Note: the PDK is modified. The flow below ran on IHP SG13G2 with a modified .lib file, in which the cells' delays, pin capacitances and power were randomly rescaled. The results are therefore not those of the original IHP SG13G2. The other PDK files (.lef, .gds, wire RC) are unchanged.

`src/rtl/md_pkg.sv`:
```
// Shared types and class-decode helpers for the EX-stage multiply/divide controller.
// Op encodings above MD_MTLO are illegal and decode as MD_NONE.
package md_pkg;

  typedef enum logic [3:0] {
    MD_NONE  = 4'd0,
    MD_MULT  = 4'd1,
    MD_MULTU = 4'd2,
    MD_DIV   = 4'd3,
    MD_DIVU  = 4'd4,
    MD_MADD  = 4'd5,
    MD_MADDU = 4'd6,
    MD_MSUB  = 4'd7,
    MD_MSUBU = 4'd8,
    MD_MFHI  = 4'd9,
    MD_MFLO  = 4'd10,
    MD_MTHI  = 4'd11,
    MD_MTLO  = 4'd12
  } md_op_e;

  typedef enum logic [1:0] {
    ST_IDLE     = 2'd0,
    ST_MUL_BUSY = 2'd1,
    ST_DIV_BUSY = 2'd2
  } md_state_e;

  localparam int MD_MUL_LAT_DEF = 5;
  localparam int MD_DIV_LAT_DEF = 10;
  localparam int MD_CNT_W_DEF   = 4;

  function automatic logic [3:0] md_sanitize(input logic [3:0] op);
    return (op > MD_MTLO) ? MD_NONE : op;
  endfunction

  function automatic logic is_arith(input logic [3:0] op);
    return (op >= MD_MULT) && (op <= MD_MSUBU);
  endfunction

  function automatic logic is_div(input logic [3:0] op);
    return (op == MD_DIV) || (op == MD_DIVU);
  endfunction

  function automatic logic is_move(input logic [3:0] op);
    return (op == MD_MTHI) || (op == MD_MTLO);
  endfunction

  function automatic logic is_read(input logic [3:0] op);
    return (op == MD_MFHI) || (op == MD_MFLO);
  endfunction

endpackage

```
`src/rtl/md_lat_counter.sv`:
```
// Loadable down-counter; o_last flags the final busy cycle (count == 1), zero latency.
// Load wins over decrement; holds at zero; no backpressure.
module md_lat_counter #(
  parameter int CNT_W = 4
) (
  input  logic             clk,
  input  logic             reset,
  input  logic             i_load,
  input  logic [CNT_W-1:0] i_load_val,
  output logic [CNT_W-1:0] o_cnt,
  output logic             o_last
);

  logic [CNT_W-1:0] r_cnt;

  always_ff @(posedge clk) begin
    if (reset) begin
      r_cnt <= '0;
    end else if (i_load) begin
      r_cnt <= i_load_val;
    end else if (r_cnt != '0) begin
      r_cnt <= r_cnt - 1'b1;
    end
  end

  assign o_cnt  = r_cnt;
  assign o_last = (r_cnt == CNT_W'(1));

endmodule

```
`src/rtl/md_ctrl.sv`:
```
// MD-unit issue/stall controller: start is combinational in the issue cycle, busy for LAT cycles after.
// MD ops stall while busy; optional MD_DIVZERO_FAST_EN retires divide-by-zero without a busy window.
module md_ctrl
  import md_pkg::*;
#(
  parameter int MUL_LAT = MD_MUL_LAT_DEF,
  parameter int DIV_LAT = MD_DIV_LAT_DEF,
  parameter int CNT_W   = MD_CNT_W_DEF
) (
  input  logic       clk,
  input  logic       reset,
  input  logic       ex_valid,
  input  logic       ex_flush,
  input  logic [3:0] md_op,
  input  logic       rt_zero,
  output logic       start,
  output logic [3:0] md_op_q,
  output logic       hilo_we,
  output logic       rd_en,
  output logic       busy,
  output logic       stall,
  output logic       done
);

  md_state_e        r_state;
  md_state_e        w_state_nxt;
  logic [3:0]       r_md_op_q;
  logic [3:0]       w_op;
  logic             w_act;
  logic             w_busy;
  logic             w_start;
  logic             w_hilo_we;
  logic             w_rd_en;
  logic             w_stall;
  logic             w_load;
  logic [CNT_W-1:0] w_load_val;
  logic [CNT_W-1:0] w_cnt;
  logic             w_cnt_last;
  logic             w_divzero_fast;

  assign w_op   = md_sanitize(md_op);
  assign w_act  = ex_valid & ~ex_flush & (w_op != MD_NONE);
  assign w_busy = (r_state != ST_IDLE);

`ifdef MD_DIVZERO_FAST_EN
  assign w_divzero_fast = is_div(w_op) & rt_zero;
`else
  logic w_unused_rt_zero;
  assign w_unused_rt_zero = rt_zero;
  assign w_divzero_fast   = 1'b0;
`endif

  md_lat_counter #(
    .CNT_W(CNT_W)
  ) u_lat_counter (
    .clk       (clk),
    .reset     (reset),
    .i_load    (w_load),
    .i_load_val(w_load_val),
    .o_cnt     (w_cnt),
    .o_last    (w_cnt_last)
  );

  always_comb begin
    w_state_nxt = r_state;
    w_start     = 1'b0;
    w_hilo_we   = 1'b0;
    w_rd_en     = 1'b0;
    w_stall     = 1'b0;
    w_load      = 1'b0;
    w_load_val  = '0;
    case (r_state)
      ST_IDLE: begin
        if (w_act) begin
          if (is_arith(w_op)) begin
            w_start = 1'b1;
            // Divide-by-zero fast path: HI/LO stay unchanged, so nothing to wait for.
            if (!w_divzero_fast) begin
              w_load = 1'b1;
              if (is_div(w_op)) begin
                w_load_val  = CNT_W'(DIV_LAT);
                w_state_nxt = ST_DIV_BUSY;
              end else begin
                w_load_val  = CNT_W'(MUL_LAT);
                w_state_nxt = ST_MUL_BUSY;
              end
            end
          end else if (is_move(w_op)) begin
            w_hilo_we = 1'b1;
          end else if (is_read(w_op)) begin
            w_rd_en = 1'b1;
          end
        end
      end
      default: begin
        // Flush does not release the stall: the op in EX may be replaced, not dropped.
        w_stall = ex_valid & (w_op != MD_NONE);
        if (w_cnt_last) begin
          w_state_nxt = ST_IDLE;
        end
      end
    endcase
  end

  always_ff @(posedge clk) begin
    if (reset) begin
      r_state   <= ST_IDLE;
      r_md_op_q <= MD_NONE;
    end else begin
      r_state <= w_state_nxt;
      if (w_start) begin
        r_md_op_q <= w_op;
      end
    end
  end

  // The issuing op is forwarded so md_op_q is meaningful in the start cycle itself.
  assign start   = w_start & ~reset;
  assign md_op_q = reset ? MD_NONE : (w_start ? w_op : r_md_op_q);
  assign hilo_we = w_hilo_we & ~reset;
  assign rd_en   = w_rd_en & ~reset;
  assign busy    = w_busy & ~reset;
  assign stall   = w_stall & ~reset;
  assign done    = w_busy & w_cnt_last & ~reset;

endmodule

```
`config.mk`:
```
export PLATFORM = ihp-sg13g2
export DESIGN_NAME = md_ctrl
export DESIGN_NICKNAME = d
export VERILOG_FILES = /design/src/rtl/md_pkg.sv /design/src/rtl/md_lat_counter.sv /design/src/rtl/md_ctrl.sv
export SDC_FILE = /design/constraint.sdc
export NUM_CORES = 1
export LEC_CHECK = 0
export ABC_AREA = 1
export BUFFER_PORTS_ARGS = -buffer_cell sg13g2_buf_2
export CAP_MARGIN = 10
export CORE_AREA = 20 20 83 86
export CTS_CLUSTER_DIAMETER = 100
export DETAILED_ROUTE_END_ITERATION = 8
export DIE_AREA = 0 0 103 106
export LIB_FILES = /design/modified/sg13g2_stdcell_typ_1p20V_25C.lib
export MAX_ROUTING_LAYER = Metal4
export SLEW_MARGIN = 0
export SYNTH_ARGS = -nofsm -noshare
export SYNTH_HDL_FRONTEND = slang
export SYNTH_SLANG_ARGS = --single-unit
```
`constraint.sdc`:
```
create_clock -name clk -period 1.2 [get_ports clk]
set_input_delay 0.12 -clock clk [delete_from_list [all_inputs] [get_ports clk]]
set_output_delay 0.12 -clock clk [all_outputs]
set_load 0.005 [all_outputs]
```
`ihp-sg13g2_excerpts/config.mk`:
```
# Excerpt of ihp-sg13g2/config.mk
# The design's config.mk overrides what is set with ?=.
export DONT_USE_CELLS += \
sg13g2_lgcp_1 \
sg13g2_sighold \
sg13g2_slgcp_1 \
sg13g2_dfrbp_2
export IO_PLACER_V ?= Metal2
export IO_PLACER_H ?= Metal3
export CORE_MARGIN ?= 17.5
export PLACE_DENSITY ?= 0.65
export MIN_ROUTING_LAYER    ?= Metal2
export MAX_ROUTING_LAYER    ?= Metal5
```
`ihp-sg13g2_excerpts/tech.lef`:
```
# Excerpt of ihp-sg13g2/lef/sg13g2_tech.lef
LAYER Metal1
  TYPE ROUTING ;
  DIRECTION HORIZONTAL ;
  PITCH 0.42 ;
  WIDTH 0.16 ;
END Metal1
LAYER Metal2
  TYPE ROUTING ;
  DIRECTION VERTICAL ;
  PITCH 0.48 ;
  WIDTH 0.20 ;
END Metal2
LAYER Metal3
  TYPE ROUTING ;
  DIRECTION HORIZONTAL ;
  PITCH 0.42 ;
  WIDTH 0.20 ;
END Metal3
LAYER Metal4
  TYPE ROUTING ;
  DIRECTION VERTICAL ;
  PITCH 0.48 ;
  WIDTH 0.20 ;
END Metal4
LAYER Metal5
  TYPE ROUTING ;
  DIRECTION HORIZONTAL ;
  PITCH 0.42 ;
  WIDTH 0.20 ;
END Metal5
# Excerpt of ihp-sg13g2/lef/sg13g2_stdcell.lef
SITE CoreSite
  CLASS CORE ;
  SIZE 0.48 BY 3.78 ;
END CoreSite
```
`ihp-sg13g2_excerpts/setRC.tcl`:
```
# Excerpt of ihp-sg13g2/setRC.tcl
# Resistance in kohm and capacitance in pF, per um of wire. Final timing uses extracted values instead.
set_layer_rc -layer Metal2 -resistance 2.53519E-03 -capacitance 1.69121E-04
set_layer_rc -layer Metal3 -resistance 1.54329E-03 -capacitance 1.82832E-04
set_layer_rc -layer Metal4 -resistance 6.31424E-04 -capacitance 1.66454E-04
set_layer_rc -layer Metal5 -resistance 6.84051E-04 -capacitance 8.57431E-05
set_wire_rc -signal -resistance 2.07259E-03 -capacitance 1.73072E-04
set_wire_rc -clock -resistance 2.48603E-03 -capacitance 1.44812E-04
```
`ihp-sg13g2_excerpts/modified/cells.lib`:
```
/* modified .lib (not the original values) */
/* Excerpt of the modified library that the flow read. Cells: for some kinds of gate, the type with
   the most instances after synthesis (run 1). It also covers part of the worst setup path after
   layout (run 1). Some of that path's arcs have their delay table, with only the index points near
   the path's slews and loads. The other tables are samples, cut to their first index points. Other
   cells, attributes and tables are omitted. */
/* /design/modified/sg13g2_stdcell_typ_1p20V_25C.lib (modified) */
library (sg13g2_stdcell_typ_1p20V_25C) {
  delay_model : table_lookup;
  capacitive_load_unit (1,pf);
  leakage_power_unit : "1pW";
  time_unit : "1ns";
  voltage_unit : "1V";
  nom_voltage : 1.2;
  power_lut_template (POWER_7x7ds1) {
    variable_1 : input_transition_time;
    variable_2 : total_output_net_capacitance;
  }
  lu_table_template (TIMING_DELAY_7x7ds1) {
    variable_1 : input_net_transition;
    variable_2 : total_output_net_capacitance;
  }
  power_lut_template (passive_POWER_7x1ds1) {
    variable_1 : input_transition_time;
  }
  cell (sg13g2_a21oi_1) {
    area : 9.072;
    cell_leakage_power : 60.6728;
    pin (Y) {
      direction : "output";
      function : "!((A1*A2)+B1)";
      timing () {
        related_pin : "A1";
        timing_sense : negative_unate;
        timing_type : combinational;
        cell_rise (TIMING_DELAY_7x7ds1) {
          index_1 ("0.0186, 0.0966, 0.174");
          index_2 ("0.001, 0.0234");
          values ( \
            "0.0567613, 0.216231", \
            "0.0879038, 0.255506", \
            "0.104951, 0.288527" \
          );
        }
      }
      internal_power () {
        related_pin : "B1";
        rise_power (POWER_7x7ds1) {
          index_1 ("0.0186, 0.0966");
          index_2 ("0.001, 0.0234");
          values ( \
            "0.00438751, 0.00526291", \
            "0.00427122, 0.00477602" \
          );
        }
      }
    }
    pin (A1) {
      direction : "input";
      capacitance : 0.00259197;
      rise_capacitance : 0.00256789;
      fall_capacitance : 0.00261605;
    }
    pin (A2) {
      direction : "input";
      capacitance : 0.00262256;
      rise_capacitance : 0.00266241;
      fall_capacitance : 0.00258272;
    }
    pin (B1) {
      direction : "input";
      capacitance : 0.00247533;
      rise_capacitance : 0.00253597;
      fall_capacitance : 0.0024147;
    }
  }
  cell (sg13g2_buf_1) {
    area : 7.2576;
    cell_leakage_power : 61.7775;
    pin (X) {
      direction : "output";
      function : "A";
      timing () {
        related_pin : "A";
        timing_sense : positive_unate;
        timing_type : combinational;
        cell_fall (TIMING_DELAY_7x7ds1) {
          index_1 ("0.0966, 0.174");
          index_2 ("0.001, 0.0234");
          values ( \
            "0.0889006, 0.147821", \
            "0.109638, 0.170003" \
          );
        }
      }
    }
    pin (A) {
      direction : "input";
      capacitance : 0.00185598;
      rise_capacitance : 0.00188004;
      fall_capacitance : 0.00183192;
    }
  }
  cell (sg13g2_dfrbpq_1) {
    area : 48.9888;
    cell_leakage_power : 183.786;
    pin (Q) {
      direction : "output";
      function : "IQ";
      timing () {
        related_pin : "CLK";
        timing_sense : non_unate;
        timing_type : rising_edge;
        cell_rise (TIMING_DELAY_7x7ds1) {
          index_1 ("0.0186, 0.0966, 0.174");
          index_2 ("0.001, 0.0234");
          values ( \
            "0.142244, 0.201616", \
            "0.176434, 0.236329", \
            "0.199792, 0.259578" \
          );
        }
      }
    }
    pin (CLK) {
      direction : "input";
      capacitance : 0.00299125;
      rise_capacitance : 0.0032069;
      fall_capacitance : 0.00273967;
      internal_power () {
        rise_power (passive_POWER_7x1ds1) {
          index_1 ("0.0186, 0.0966, 0.174");
          values ( \
            "0.0180063, 0.0173766, 0.0174196" \
          );
        }
      }
    }
    pin (D) {
      direction : "input";
      capacitance : 0.00153319;
      rise_capacitance : 0.00152229;
      fall_capacitance : 0.0015441;
    }
    pin (RESET_B) {
      direction : "input";
      capacitance : 0.00549359;
      rise_capacitance : 0.00550432;
      fall_capacitance : 0.00548465;
    }
    ff (IQ,IQN) {
      clear : "RESET_B'";
      clocked_on : "CLK";
      next_state : "D";
    }
  }
  cell (sg13g2_inv_1) {
    area : 5.4432;
    cell_leakage_power : 24.5712;
    pin (Y) {
      direction : "output";
      function : "!(A)";
      timing () {
        related_pin : "A";
        timing_sense : negative_unate;
        timing_type : combinational;
        cell_rise (TIMING_DELAY_7x7ds1) {
          index_1 ("0.0186, 0.0966, 0.174");
          index_2 ("0.001, 0.0234, 0.039");
          values ( \
            "0.0296132, 0.122252, 0.184517", \
            "0.0573601, 0.183426, 0.248172", \
            "0.0712214, 0.231883, 0.304181" \
          );
        }
      }
    }
    pin (A) {
      direction : "input";
      capacitance : 0.00246601;
      rise_capacitance : 0.00251051;
      fall_capacitance : 0.00242151;
    }
  }
  cell (sg13g2_nand3_1) {
    area : 9.072;
    cell_leakage_power : 47.9516;
    pin (Y) {
      direction : "output";
      function : "!(A*B*C)";
      timing () {
        related_pin : "A";
        timing_sense : negative_unate;
        timing_type : combinational;
        cell_fall (TIMING_DELAY_7x7ds1) {
          index_1 ("0.0186, 0.0966");
          index_2 ("0.001, 0.0234");
          values ( \
            "0.0566692, 0.232513", \
            "0.0895526, 0.280034" \
          );
        }
      }
    }
    pin (A) {
      direction : "input";
      capacitance : 0.00285097;
      rise_capacitance : 0.00288658;
      fall_capacitance : 0.00281536;
    }
    pin (B) {
      direction : "input";
      capacitance : 0.0029794;
      rise_capacitance : 0.00308376;
      fall_capacitance : 0.00287503;
    }
    pin (C) {
      direction : "input";
      capacitance : 0.00294938;
      rise_capacitance : 0.00306925;
      fall_capacitance : 0.00282951;
    }
  }
  cell (sg13g2_nor2_1) {
    area : 7.2576;
    cell_leakage_power : 54.7295;
    pin (Y) {
      direction : "output";
      function : "!(A+B)";
      timing () {
        related_pin : "B";
        timing_sense : negative_unate;
        timing_type : combinational;
        cell_rise (TIMING_DELAY_7x7ds1) {
          index_1 ("0.0186, 0.0966, 0.174");
          index_2 ("0.001, 0.0234");
          values ( \
            "0.0389881, 0.184672", \
            "0.0641501, 0.223507", \
            "0.0777416, 0.260094" \
          );
        }
      }
      internal_power () {
        related_pin : "B";
        rise_power (POWER_7x7ds1) {
          index_1 ("0.0186, 0.0966");
          index_2 ("0.001, 0.0234, 0.039");
          values ( \
            "0.00279114, 0.00331319, 0.00331633", \
            "0.0026869, 0.0029967, 0.00304108" \
          );
        }
      }
    }
    pin (A) {
      direction : "input";
      capacitance : 0.0026758;
      rise_capacitance : 0.00265072;
      fall_capacitance : 0.00270088;
    }
    pin (B) {
      direction : "input";
      capacitance : 0.00256877;
      rise_capacitance : 0.00263364;
      fall_capacitance : 0.0025039;
    }
  }
  cell (sg13g2_nor2_2) {
    area : 10.8864;
    pin (Y) {
      direction : "output";
      function : "!(A+B)";
      timing () {
        related_pin : "A";
        timing_sense : negative_unate;
        timing_type : combinational;
        cell_rise (TIMING_DELAY_7x7ds1) {
          index_1 ("0.0186, 0.0966");
          index_2 ("0.001, 0.0234");
          values ( \
            "0.0433341, 0.116823", \
            "0.0690009, 0.150588" \
          );
        }
      }
      timing () {
        related_pin : "B";
        timing_sense : negative_unate;
        timing_type : combinational;
        cell_rise (TIMING_DELAY_7x7ds1) {
          index_1 ("0.0186, 0.0966, 0.174");
          index_2 ("0.001, 0.0234");
          values ( \
            "0.034167, 0.109249", \
            "0.0567434, 0.146566", \
            "0.0683606, 0.177774" \
          );
        }
      }
    }
    pin (A) {
      direction : "input";
      capacitance : 0.00510692;
      rise_capacitance : 0.00506669;
      fall_capacitance : 0.00514716;
    }
    pin (B) {
      direction : "input";
      capacitance : 0.0049318;
      rise_capacitance : 0.00506099;
      fall_capacitance : 0.00480261;
    }
  }
  cell (sg13g2_nor3_2) {
    area : 16.3296;
    pin (Y) {
      direction : "output";
      function : "!(A+B+C)";
      timing () {
        related_pin : "C";
        timing_sense : negative_unate;
        timing_type : combinational;
        cell_rise (TIMING_DELAY_7x7ds1) {
          index_1 ("0.0186, 0.0966, 0.174");
          index_2 ("0.001, 0.0468");
          values ( \
            "0.0509277, 0.278879", \
            "0.0764801, 0.311123", \
            "0.0921702, 0.344793" \
          );
        }
      }
    }
    pin (A) {
      direction : "input";
      capacitance : 0.00506853;
      rise_capacitance : 0.00501064;
      fall_capacitance : 0.00512641;
    }
    pin (B) {
      direction : "input";
      capacitance : 0.00506158;
      rise_capacitance : 0.00506013;
      fall_capacitance : 0.00506303;
    }
    pin (C) {
      direction : "input";
      capacitance : 0.00490323;
      rise_capacitance : 0.00505397;
      fall_capacitance : 0.00475248;
    }
  }
  cell (sg13g2_tiehi) {
    area : 7.2576;
    cell_leakage_power : 37.1623;
    pin (L_HI) {
      direction : "output";
      function : "1";
    }
  }
  cell (sg13g2_xnor2_1) {
    area : 14.5152;
    cell_leakage_power : 149.971;
    pin (Y) {
      direction : "output";
      function : "!(A^B)";
      timing () {
        related_pin : "A";
        timing_sense : non_unate;
        timing_type : combinational;
        cell_rise (TIMING_DELAY_7x7ds1) {
          index_1 ("0.0186, 0.0966, 0.174");
          index_2 ("0.001, 0.0234, 0.039");
          values ( \
            "0.0783304, 0.268438, 0.39794", \
            "0.11799, 0.31476, 0.444786", \
            "0.142628, 0.354768, 0.485918" \
          );
        }
      }
    }
    pin (A) {
      direction : "input";
      capacitance : 0.00489096;
      rise_capacitance : 0.00491983;
      fall_capacitance : 0.00486208;
    }
    pin (B) {
      direction : "input";
      capacitance : 0.00442683;
      rise_capacitance : 0.00444536;
      fall_capacitance : 0.0044083;
    }
  }
}
```
Results with the modified .lib:
* Word-level counts from Yosys, hierarchy flattened
Cells that the tools add are included.
** Cells by class
- Equality and inequality tests :: 9
- $lt $le $gt $ge :: 3
- Bitwise operators :: 12
- Muxes and demuxes :: 27
- Add/sub/neg operators :: 1
- Reductions and logical operators :: 11
** Operators by type and width (count)
- $mux W4 :: 9
- $eq A4 B4 Y1 const B :: 4
- $mux W1 :: 13
- $and A1 B1 Y1 :: 10
- $mux W2 :: 5
- $reduce_bool A4 Y1 :: 2
- $reduce_bool A2 Y1 :: 3
- $eq A4 B1 Y1 const B :: 1
- $eq A4 B2 Y1 const B :: 1
- $eq A4 B3 Y1 const B :: 1
- $ge A4 B1 Y1 const B :: 1
- $gt A4 B4 Y1 const B :: 1
- $le A4 B4 Y1 const B :: 1
- $ne A2 B2 Y1 const B :: 2
- $sub A4 B1 Y4 const B :: 1
- $logic_or A1 B1 Y1 :: 3
- $reduce_and A3 Y1 :: 1
- $logic_not A2 Y1 :: 1
- $not A1 Y1 :: 2
- $logic_and A1 B1 Y1 :: 1
** Word-level totals
- Logic and storage cells :: 66
- Bits in registers :: 10

* Logic depth before layout (Yosys ltp)
Gate-level depths: netlist (run 1).
- Depth in word-level cells :: 10
- Gate-level depth with buffers :: 9
- Depth with buffers taken out :: 9

* Hierarchy
A second synthesis (run 1) with hierarchy kept.
** Unflattened totals
- Cells, all modules :: 108
- Area, all modules :: 1319.1 µm²
** Modules (own cells, without submodules)
- md_ctrl :: times used 1, cells each 74, area each 876.4 µm²
- md_lat_counter :: times used 1, cells each 34, area each 442.7 µm²

* Worst setup path after synthesis (run 1)
Ideal clock, no wire load.
- Path kind :: register to register
- Start point :: register r_state[1]
- End point :: register r_md_op_q[0]
- Data required time :: 1.060 ns
- Arrival time :: 0.950 ns
- Path buffers :: 0
- Stages on the path, launching flop included :: 7
- Clock period less this slack :: 1.089 ns
- Setup slack :: 0.111 ns
- Path through :: dfrbpq_1 > nor2_1 > inv_1 > a21oi_1 > nor2b_1 > nor2_1 > nor3_1
** Between the ends
- Longest elaborated chain between the ends :: 4
** RTL lines
- start: declaration :: RTL line md_ctrl.sv:25 : md_state_e r_state;
- start signal: assignment :: RTL line md_ctrl.sv:110 : r_state <= w_state_nxt;
- $logic_not A2 Y1 :: RTL line md_ctrl.sv:72 : case (r_state)
- $mux W1
- $mux W4 (2 in a row)
- net md_op_q[0] :: RTL line md_ctrl.sv:17 : output logic [3:0] md_op_q,
- end signal: assignment :: RTL line md_ctrl.sv:112 : r_md_op_q <= w_op;
- end: declaration :: RTL line md_ctrl.sv:27 : logic [3:0] r_md_op_q;
The timed path passes the listed nets, and every way through them passes these cells.
A chain may end at the register's enable or synchronous reset.

* Worst setup path in the final report (run 1)
- Start point :: input md_op[1]
- End point :: output rd_en
** Between the ends
- Longest elaborated chain between the ends :: 10
** RTL lines
- start: declaration :: RTL line md_ctrl.sv:14 : input logic [3:0] md_op,
- $gt A4 B4 Y1 :: RTL line md_pkg.sv:32 : return (op > MD_MTLO) ? MD_NONE : op;
- $mux W4 (*) :: RTL line md_pkg.sv:32
- $eq A4 B4 Y1 :: RTL line md_pkg.sv:48 : return (op == MD_MFHI) || (op == MD_MFLO);
- $logic_or A1 B1 Y1 :: RTL line md_pkg.sv:48
- $mux W1 :: RTL line md_ctrl.sv:90 : end else if (is_read(w_op)) begin
- $mux W1 :: RTL line md_ctrl.sv:88 : end else if (is_move(w_op)) begin
- $mux W1 :: RTL line md_ctrl.sv:75 : if (is_arith(w_op)) begin
- $mux W1 (*) :: RTL line md_ctrl.sv:74 : if (w_act) begin
- $mux W1 (*) :: RTL line md_ctrl.sv:72
- $and A1 B1 Y1 (*) :: RTL line md_ctrl.sv:121 : assign rd_en = w_rd_en & ~reset;
- end: declaration :: RTL line md_ctrl.sv:19 : output logic rd_en,
Every way passes the cells marked *; elsewhere a longest branch is shown, timed or not.

* Use of the excerpt's cells after synthesis (run 1)
** Cells by type
- nor2_1 :: count 16, area of all instances 116.1 µm²
- inv_1 :: count 14, area of all instances 76.2 µm²
- a21oi_1 :: count 11, area of all instances 99.8 µm²
- dfrbpq_1 :: count 10, area of all instances 489.9 µm²
- nand3_1 :: count 7, area of all instances 63.5 µm²
- nor2_2 :: count 4, area of all instances 43.5 µm²
- nor3_2 :: count 1, area of all instances 16.3 µm²
- xnor2_1 :: count 1, area of all instances 14.5 µm²
- buf_1 :: count 1, area of all instances 7.3 µm²
- tiehi :: count 1, area of all instances 7.3 µm²
- types not in the excerpt (6) :: count 26, area of all instances 232.2 µm²
- total :: count 92, area of all instances 1166.7 µm²

* Worst setup path after layout (run 1), arc by arc
Loads are pin plus wire capacitance. Wire resistance can move a delay away from a plain table lookup.
** Start of the path
- Path kind :: input to output
- Input arrival :: 0.1200 ns
** Arcs
- buf_16 :: pins A->X, transitions fall->fall, input wire delay 0.0004 ns, input transition 0.0007 ns, load 0.0161 pF, arc delay 0.0596 ns, output arrival 0.1799 ns
- nor2_2 :: pins A->Y, transitions fall->rise, input wire delay 0.0004 ns, input transition 0.0191 ns, load 0.0092 pF, arc delay 0.0704 ns, output arrival 0.2507 ns
- nor2_2 :: pins A->Y, transitions rise->fall, input wire delay 0.0001 ns, input transition 0.0589 ns, load 0.0164 pF, arc delay 0.0671 ns, output arrival 0.3179 ns
- nor2_2 :: pins B->Y, transitions fall->rise, input wire delay 0.0002 ns, input transition 0.0469 ns, load 0.0144 pF, arc delay 0.0903 ns, output arrival 0.4084 ns
- nor2_2 :: pins A->Y, transitions rise->fall, input wire delay 0.0001 ns, input transition 0.0858 ns, load 0.0099 pF, arc delay 0.0677 ns, output arrival 0.4762 ns
- nor3_2 :: pins C->Y, transitions fall->rise, input wire delay 0.0001 ns, input transition 0.0418 ns, load 0.0113 pF, arc delay 0.1102 ns, output arrival 0.5865 ns
- buf_2 :: pins A->X, transitions rise->rise, input wire delay 0.0001 ns, input transition 0.1157 ns, load 0.0082 pF, arc delay 0.1151 ns, output arrival 0.7018 ns
- nand3_1 :: pins A->Y, transitions rise->fall, input wire delay 0.0001 ns, input transition 0.0334 ns, load 0.0108 pF, arc delay 0.1406 ns, output arrival 0.8425 ns
- buf_1 :: pins A->X, transitions fall->fall, input wire delay 0.0001 ns, input transition 0.1476 ns, load 0.0039 pF, arc delay 0.1103 ns, output arrival 0.9529 ns
- nor2_1 :: pins B->Y, transitions fall->rise, input wire delay 0.0000 ns, input transition 0.0278 ns, load 0.0028 pF, arc delay 0.0534 ns, output arrival 1.0064 ns
- buf_2 :: pins A->X, transitions rise->rise, input wire delay 0.0000 ns, input transition 0.0523 ns, load 0.0078 pF, arc delay 0.0861 ns, output arrival 1.0925 ns
** End of the path
- Arrival time :: 1.0926 ns
- Data required time :: 1.0800 ns
- Setup slack :: -0.0126 ns

Results with the modified .lib:
==> results of run 1 <==
## power groups by stage
stage / sequential (uW) / combinational, uW / clock (uW)
final: 869 / 346 / 148
after floorplan: 877 / 194 / 0
after global routing: 873 / 381 / 162
after global placement: 881 / 262 / 0
after detailed placement: 884 / 267 / 0
after CTS: 869 / 308 / 157
## per-stage QoR
stage / util [%] / setup TNS (ps)
5_1_grt: 49.5 / -868
3_3_place_gp: 39.3 / -56.2
3_5_place_dp: 39.3 / -292
6_report: 49.5 / -23.8
4_1_cts: 46.2 / -8.47
2_1_floorplan: - / 0
## routing by layer
metal   GRT usage, %  part of all wire (%)  up-vias
Metal3          5.89                    43       16
Metal1             -                     -      424
Metal2          9.38                    54      327
Metal4             0                   2.8        0
Metal5             -                     0        -
## cells by family after synthesis
family | synth area share, %
buf+inv | 7.15
xor+xnor | 1.24
other cells | 0.622
simple gates | 40.4
compound gates | 8.55
flops | 42.0
## registers in the layout, summed over array words and instances, names as in the netlist
| register | flops |
|---|---|
| r_md_op_q | 4 |
| u_lat_counter.o_cnt | 4 |
| r_state | 2 |
## cells in the mapped netlist (all sizes together)
| cell | count | area, sq um |
|---|---|---|
| nand3 | 7 | 63.5 |
| dfrbpq | 10 | 490 |
| a21oi | 11 | 99.8 |
| nor2 | 20 | 160 |
| tiehi | 1 | 7.26 |
| xnor2 | 1 | 14.5 |
| inv | 14 | 76.2 |
| nand2 | 9 | 72.6 |
| nor2b | 9 | 85.3 |
| nor3 | 8 | 79.8 |
| buf | 1 | 7.26 |
| nor4 | 1 | 10.9 |
## path summary, 6_finish.rpt
path	startpoint	to	slack, ps	cells after the start
max	md_op[1]	rd_en	-10	11
min	reset	r_state[0]	220	3
max reg2reg	r_state[1]	u_lat_counter.o_cnt[3]	110	9
min reg2reg	r_md_op_q[3]	r_md_op_q[3]	320	2
## area by class of cell
class	instances	area, sq um	share of cell area [%]
Multi-Input combinational cell	66	679	36.3
Clock buffer	3	27.2	1.46
Inverter	14	78.0	4.18
Tie cell	10	72.6	3.89
Sequential cell	10	492	26.3
Timing Repair Buffer	56	519	27.8
## tightest hold or removal path, cell delays in order
cell            delay (ps)
sg13g2_buf_2            60
sg13g2_inv_1            80
sg13g2_nor2b_1         100
## repair_timing
action | CTS | global route
pin swaps | 8 | 12
resized for setup | 15 | 13
setup buffers | 19 | 8
setup endpoints to repair | 6 | 9
==> flow_metrics.tcl, run 1 <==
set metrics [dict create \
    combinational_cell_fraction_of_total_power_pct 25.4 \
    p_sw_uw 233 \
    internal-power_uw 1130 \
    worst-slew-pin-transition_ps 204 \
    yosysSeqAreaShare_pct 42.0 \
    post-route-worst-setup-slack_ps -12.6 \
    hpwlAfterDp_um 1980 \
    syn-cell-area_sq_um 1170 \
    critical-path-max-stage-delay_ps 140 \
    clock_tree_from_tritoncts "built" \
    starting_drc_count_in_detailed_routing 24 \
    finish.instance_area_sq_um 1870 \
    p_seq_share_pct 63.7 \
    max-clock-path-buffers 2 \
    fp.dieH_um 106 \
    placed_instance_area_sq_um 1480 \
    place.detailed.instances 131 \
    layoutNonFillerInstCount 159 \
    grt_usage_pct 5.18 \
    max-cap-violations 0 \
    floorplan.io_pins 19 \
    insertedDiodeCount 0 \
    power.leakage_uw 0.0767 \
    cts-root-buf "sg13g2_buf_2" \
    synth_warnings 1 \
    path_delay_family "simple AND/OR/NAND/NOR gates" \
    h-tree-depth 1 \
    avgViaCountPerCell 4.82 \
    synth_cell_type_count 16 \
    failed_checks "negative setup slack" \
    gp_congestion 0.637 \
    flow.area_growth_from_synthesis_pct 60.0 \
    clock_power_share_pct 10.9 \
    clock_skew_ps 4.18 \
    critical_path.cell_chain "buf_16 -> nor2_2 -> nor2_2 -> nor2_2 -> nor2_2 -> nor3_2 -> buf_2 -> nand3_1 -> buf_1 -> nor2_1 -> buf_2" \
    peakVddDrop_mv 3.98 \
    syn_avg_cell_area_sq_um 12.7 \
    timing.final.crit_period_ps 1210 \
    fanout_violations 0 \
    max_clock_freq_mhz 825 \
    layout.filler_cells 256 \
    drt_first_pass_iters 4 \
    hold_buffers 0 \
    grt_setup_unrepaired "yes" \
    endpoint_kind "output port" \
    critPathLaunchType "input pin" \
    layout_worst_path_cycle_share_pct 101 \
    postRouteAntennaNets 0 \
    core_area_sq_um 3770 \
    start_util_pct 30.9 \
    crit_path_frequent_cell "sg13g2_nor2_2" \
    port_buffers 17 \
    cellPowerDensity_nw_per_um2 730 \
    postSynthRegisterBits 10 \
    drcViolationCount 0 \
    timing.final.setup_violations 3 \
    dr_total_vias 767 \
    tritoncts_num_sinks 10 \
    design.die.area_sq_um 10900 \
    slew_headroom_pct 91.9 \
    metal4_length_um 77 \
    globalRoute.totalOverflow 0 \
    global_route_wire_length_before_repair_um 4440 \
    final_common_cell "sg13g2_buf_1" \
    synthesis.instances 92 \
    number_of_global_route_vias_before_repair 804 \
    timing.final.max_slew_violations 0 \
    metal2Wirelength_um 1470 \
    worst_ep_required_time_ps 1080 \
    cp_max_fo 4 \
    clock_transition_at_the_registers_of_the_reported_paths_ps 60 \
    min_delay_path_class "input pin to flip-flop" \
    fin_total_pwr_uw 1360 \
    maximum_number_of_pins_on_one_net_before_global_route_repair 9 \
    post_drt_wl_per_cell_um 17.2 \
    drive_above_1_share_pct 33.3 \
    dieWidth_um 103 \
    hold_slack_ps 216 \
    sw_frac_of_total_pct 17.1 \
    grt_antenna_before_repair 0 \
    worstSkewPairLatency_ps 170 \
    data_arrival_time_at_the_worst_slack_endpoint_ps 1090 \
    outcome "finished, violations left" \
    tap-cell-count 0 \
    timing_hold_violations_final 0 \
    worst_path_max_delay_cell "sg13g2_nand3_1" \
    worst-setup-path-type "input pin to output port" \
    layout_common_cells "34 x sg13g2_buf_1, 23 x sg13g2_buf_2, 13 x sg13g2_inv_1" \
    drt-total-wl_um 2730 \
    wl_metal3_um 1190 \
    core.rowCount 16 \
    final_net_count 170 \
    cts_bufs_inserted 3 \
    placement.setup.worst_slack_ps -50.2 \
    critical_path.n_buffers_inverters 4 \
]
Note: power is estimated with default switching activity, not from simulation.
==> run 2: changes to the inputs <==
CORE_AREA = 22 22 85 88   (was 20 20 83 86)
DIE_AREA = 0 0 107 110   (was 0 0 103 106)
PLACE_DENSITY = 0.56   (was default)
Results with the modified .lib:
==> run 2 against run 1 <==
  * The run still ends with negative setup slack unresolved
  * Critical path depth down 2
  * Register-to-register slack worse by 70 ps
  * Utilization down 3.2 points
  * Clock skew up 3.1 ps
  * Global-route usage down 0.53 points
  * Sequential power about the same
  * Combinational power about the same
  * Non-clock buffer count up 4
  * Maximum frequency down 0.97%
  * Setup slack worse by 12 ps
  * Via count down 0.65%
==> flow_metrics.tcl, run 2 (synthesis gave the netlist of run 1 again) <==
set metrics [dict create \
    cts-root-buf "sg13g2_buf_2" \
    cts_bufs_inserted 3 \
    fp.dieH_um 110 \
    tritoncts_num_sinks 10 \
    slew_headroom_pct 91.9 \
    grt_setup_unrepaired "yes" \
    final_util_pct 46.3 \
    worst-slew-pin-transition_ps 203 \
    worst-setup-path-type "flip-flop to output port" \
    peakVddDrop_mv 3.47 \
    cp_max_fo 6 \
    drt-total-wl_um 2900 \
    grt_antenna_before_repair 0 \
    cellPowerDensity_nw_per_um2 729 \
    endpoint_kind "output port" \
    fanout_violations 0 \
    layout_common_cells "40 x sg13g2_buf_1, 20 x sg13g2_buf_2, 13 x sg13g2_inv_1" \
    floorplan.io_pins 19 \
    timing.final.setup_violations 5 \
    globalRoute.totalOverflow 0 \
    start_util_pct 28.9 \
    postRouteAntennaNets 0 \
    drcViolationCount 0 \
    worst_path_max_delay_cell "sg13g2_dfrbpq_1" \
    drt_first_pass_iters 4 \
    global_route_wire_length_before_repair_um 4310 \
    flow.area_growth_from_synthesis_pct 60.2 \
    timing.final.max_slew_violations 0 \
    layout_worst_path_cycle_share_pct 102 \
    critical-path-max-stage-delay_ps 180 \
    h-tree-depth 1 \
    core_area_sq_um 4040 \
    clock_transition_at_the_registers_of_the_reported_paths_ps 70 \
    max_clock_freq_mhz 817 \
    worst_ep_required_time_ps 1080 \
    clock_skew_ps 7.23 \
    data_arrival_time_at_the_worst_slack_endpoint_ps 1100 \
    failed_checks "negative setup slack" \
    critical_path.cell_chain "nor2_2 -> inv_2 -> a21oi_2 -> buf_2 -> nand2_2 -> buf_1 -> nor2_2 -> nor3_2 -> buf_2" \
    worstSkewPairLatency_ps 170 \
    metal4_length_um 61 \
    wl_metal3_um 1000 \
    drive_above_1_share_pct 28.8 \
    timing_hold_violations_final 0 \
    grt_usage_pct 4.65 \
    dr_total_vias 762 \
    final_net_count 174 \
    post-route-worst-setup-slack_ps -24.4 \
    hold_buffers 0 \
    dieWidth_um 107 \
    avgViaCountPerCell 4.67 \
    metal2Wirelength_um 1840 \
    maximum_number_of_pins_on_one_net_before_global_route_repair 9 \
    port_buffers 17 \
    timing.final.crit_period_ps 1220 \
    min_delay_path_class "input pin to flip-flop" \
    clock_tree_from_tritoncts "built" \
    outcome "finished, violations left" \
    power.leakage_uw 0.0891 \
    tap-cell-count 0 \
    finalSetupTns_ps -73.9 \
    number_of_global_route_vias_before_repair 773 \
    core.rowCount 17 \
    max-cap-violations 0 \
    final_common_cell "sg13g2_buf_1" \
    critPathLaunchType "flip-flop" \
    design.die.area_sq_um 11800 \
    post_drt_wl_per_cell_um 17.8 \
    gp_congestion 0.581 \
    max-clock-path-buffers 2 \
    hpwlAfterDp_um 2030 \
    insertedDiodeCount 0 \
    hold_slack_ps 228 \
    starting_drc_count_in_detailed_routing 29 \
]
## run 2: changes by cell type in the layout (fill, tap and decap cells not counted), sizes merged
cell / change
buf: +4
## run 2: final timing paths
check	startpoint	endpoint	slack [ps]	cells after the start
min reg2reg	r_md_op_q[1]	r_md_op_q[1]	330	2
max reg2reg	r_state[1]	u_lat_counter.o_cnt[0]	40	10
min	reset	r_state[0]	230	3
max	r_state[1]	md_op_q[2]	-20	9
## run 2: where the power goes
group | switching, uW | internal (uW)
registers | 16.0 | 851
logic | 148 | 199
clock network | 70.1 | 78.2
total | 234 | 1130
## run 2: cell type report
class                           count  area (sq um)
Multi-Input combinational cell     66           664
Sequential cell                    10           490
Clock buffer                        3          27.2
Tie cell                           10          72.6
Inverter                           14          78.0
Timing Repair Buffer               60           537
Fill cell                         261          2170
## run 2: per-layer routing
layer	share of wire, %	up-vias	global-route usage, %
Metal1	-	431	-
Metal2	63	315	9.31
Metal3	34	16	4.65
Metal4	2.1	0	0
Metal5	0	-	-
## run 2: repair_timing
action,in CTS,in global routing
endpoints found under the setup margin,6,11
pin swaps,7,6
resized for setup,11,10
setup buffers,15,8
cloned,0,0
## run 2: stage by stage
| step | total power, uW | worst slack (ps) | std cells | instance area (sq um) |
|---|---|---|---|---|
| detailed placement | 1160 | -35.2 | 138 | 1530 |
| global route | 1420 | -131 | 163 | 1870 |
| floorplan | 1070 | 111 | 101 | 1230 |
| CTS | 1330 | -8.12 | 156 | 1750 |
| global placement | 1150 | -12.9 | 138 | 1530 |
| finish | 1360 | -24.4 | 163 | 1870 |
## run 2: worst max-delay path, delay by kind of cell, from the launching register on
kind / cells / cell delay (ps)
compound gates: 1 / 80
buf+inv: 4 / 350
simple gates: 4 / 310
flops: 1 / 180
==> run 3: changes to the inputs <==
SETUP_SLACK_MARGIN = 0.3   (was default)
Results with the modified .lib:
==> run 3 against run 2 <==
  * Global-route usage up 0.49 points
  * Worst hold slack better by 0.88 ps
  * The run still ends with negative setup slack unresolved
  * Design area up 6.0%
  * Final cell count down 0.61%
  * Routed wire length up 1.0%
  * Largest power group unchanged
  * Sequential power up 0.7%
==> flow_metrics.tcl, run 3 (synthesis gave the netlist of run 1 again) <==
set metrics [dict create \
    post_drt_wl_per_cell_um 18.1 \
    number_of_global_route_vias_before_repair 824 \
    core_area_sq_um 4040 \
    final_common_cell "sg13g2_buf_1" \
    grt_antenna_before_repair 0 \
    dr_total_vias 814 \
    failed_checks "negative setup slack" \
    endpoint_kind "output port" \
    timing.final.setup_violations 7 \
    floorplan.io_pins 19 \
    worst-setup-path-type "input pin to output port" \
    timing.final.max_slew_violations 0 \
    max-cap-violations 0 \
    design.die.area_sq_um 11800 \
    core.rowCount 17 \
    insertedDiodeCount 0 \
    grt_setup_unrepaired "yes" \
    clock_tree_from_tritoncts "built" \
    avgViaCountPerCell 5.02 \
    gr-max-usage-layer "Metal2" \
    starting_drc_count_in_detailed_routing 70 \
    layout_common_cells "37 x sg13g2_buf_1, 19 x sg13g2_buf_2, 14 x sg13g2_inv_1, 14 x sg13g2_nor2_2, 10 x sg13g2_tiehi" \
    cts-root-buf "sg13g2_buf_2" \
    critPathLaunchType "input pin" \
    whs_path_depth 3 \
    drcViolationCount 0 \
    cp_max_fo 3 \
    drt_first_pass_iters 4 \
    timing.final.crit_period_ps 1230 \
    fanout_violations 0 \
    max-clock-path-buffers 2 \
    post-route-worst-setup-slack_ps -27.8 \
    worst_ep_required_time_ps 1080 \
    power.leakage_uw 0.0879 \
    final_util_pct 49.0 \
    min_delay_path_class "input pin to flip-flop" \
    grt_use_metal3_pct 4.71 \
    clock_skew_ps 1.20 \
    grt_util_metal4_pct 0 \
    tap-cell-count 0 \
    worst-slew-pin-transition_ps 233 \
    flow.area_growth_from_synthesis_pct 69.8 \
    worstHoldStart "reset" \
    use_metal2_pct 10.8 \
    drt-total-wl_um 2930 \
    slew_headroom_pct 90.7 \
    maximum_number_of_pins_on_one_net_before_global_route_repair 9 \
    global_route_wire_length_before_repair_um 4690 \
    final_net_count 173 \
    fp.dieH_um 110 \
    grt_usage_pct 5.14 \
    postRouteAntennaNets 0 \
    data_arrival_time_at_the_worst_slack_endpoint_ps 1110 \
    worstSkewPairLatency_ps 170 \
    worst_r2r_startpoint "r_state[1]" \
    cts_bufs_inserted 3 \
    hold_buffers 0 \
    peakVddDrop_mv 3.40 \
    drive_above_1_share_pct 34.6 \
    dieWidth_um 107 \
    cellPowerDensity_nw_per_um2 710 \
    max_clock_freq_mhz 814 \
    timing.rr.end "r_md_op_q[3]" \
    timing_hold_violations_final 0 \
    clock_transition_at_the_registers_of_the_reported_paths_ps 60 \
    whs_endpoint "r_state[1]" \
    h-tree-depth 1 \
    r2r_setup_slack_ps 20 \
    gp_congestion 0.601 \
    globalRoute.totalOverflow 0 \
    tritoncts_num_sinks 10 \
    worst_r2r_path_depth 10 \
    start_util_pct 28.9 \
    hpwlAfterDp_um 2010 \
    port_buffers 17 \
    outcome "finished, violations left" \
    worstSetupStartpoint "md_op[2]" \
    hold_slack_ps 229 \
    layout_worst_path_cycle_share_pct 102 \
]
## run 3: changes by cell type in the layout (fill, tap and decap cells not counted), moves of 3 or more
cell            delta
sg13g2_a21oi_1     -3
sg13g2_buf_1       -3
sg13g2_nor2_2      +4
sg13g2_nor2_1      -4
sg13g2_a21oi_2     +3
## run 3: critical path: stages
cell	delay, ps
sg13g2_buf_16	60
sg13g2_nor3_1	190
sg13g2_nor2_2	110
sg13g2_a21oi_2	140
sg13g2_nand2_2	110
sg13g2_buf_1	120
sg13g2_buf_8	90
sg13g2_nor2_2	60
sg13g2_buf_2	100
## run 3: cell type report
cell class	count	area, sq um
Fill cell	242	2060
Multi-Input combinational cell	66	691
Timing Repair Buffer	59	621
Sequential cell	10	494
Inverter	14	76.2
Tie cell	10	72.6
Clock buffer	3	27.2
## run 3: worst max-delay path by stage
stage	end	cells past startpoint
after detailed placement	u_lat_counter.o_cnt[2]	11
after global routing	u_lat_counter.o_cnt[2]	13
after floorplan	r_md_op_q[1]	9
after global placement	u_lat_counter.o_cnt[0]	11
after CTS	md_op_q[1]	12
final	start	9
## run 3: per-layer routing
| layer | vias to the layer above | part of all wire (%) | wire length (um) |
|---|---|---|---|
| Metal5 | - | 0 | 0 |
| Metal4 | 0 | 2.6 | 76 |
| Metal3 | 24 | 36 | 1060 |
| Metal2 | 360 | 61 | 1800 |
| Metal1 | 430 | - | - |
## run 3: where the power goes
group	switching, uW	internal (uW)
registers	15.7	857
clock network	71.9	78.3
logic	157	227
## run 3: timing repair
item | 4_1_cts | 5_1_grt
endpoints found under the setup margin | 19 | 20
pin swaps | 13 | 11
resized for setup | 25 | 7
setup buffers | 19 | 4
## run 3: metrics by stage
step | power, uW | setup TNS (ps) | instances | area (sq um) | setup slack [ps]
after floorplan | 1070 | 0 | 101 | 1240 | 195
after global placement | 1150 | -10.8 | 136 | 1530 | -10.8
after detailed placement | 1160 | -119 | 136 | 1530 | -40.6
after CTS | 1380 | 0 | 158 | 1910 | 17.9
after global routing | 1460 | -879 | 162 | 1980 | -81.2
final | 1410 | -97.6 | 162 | 1980 | -27.8
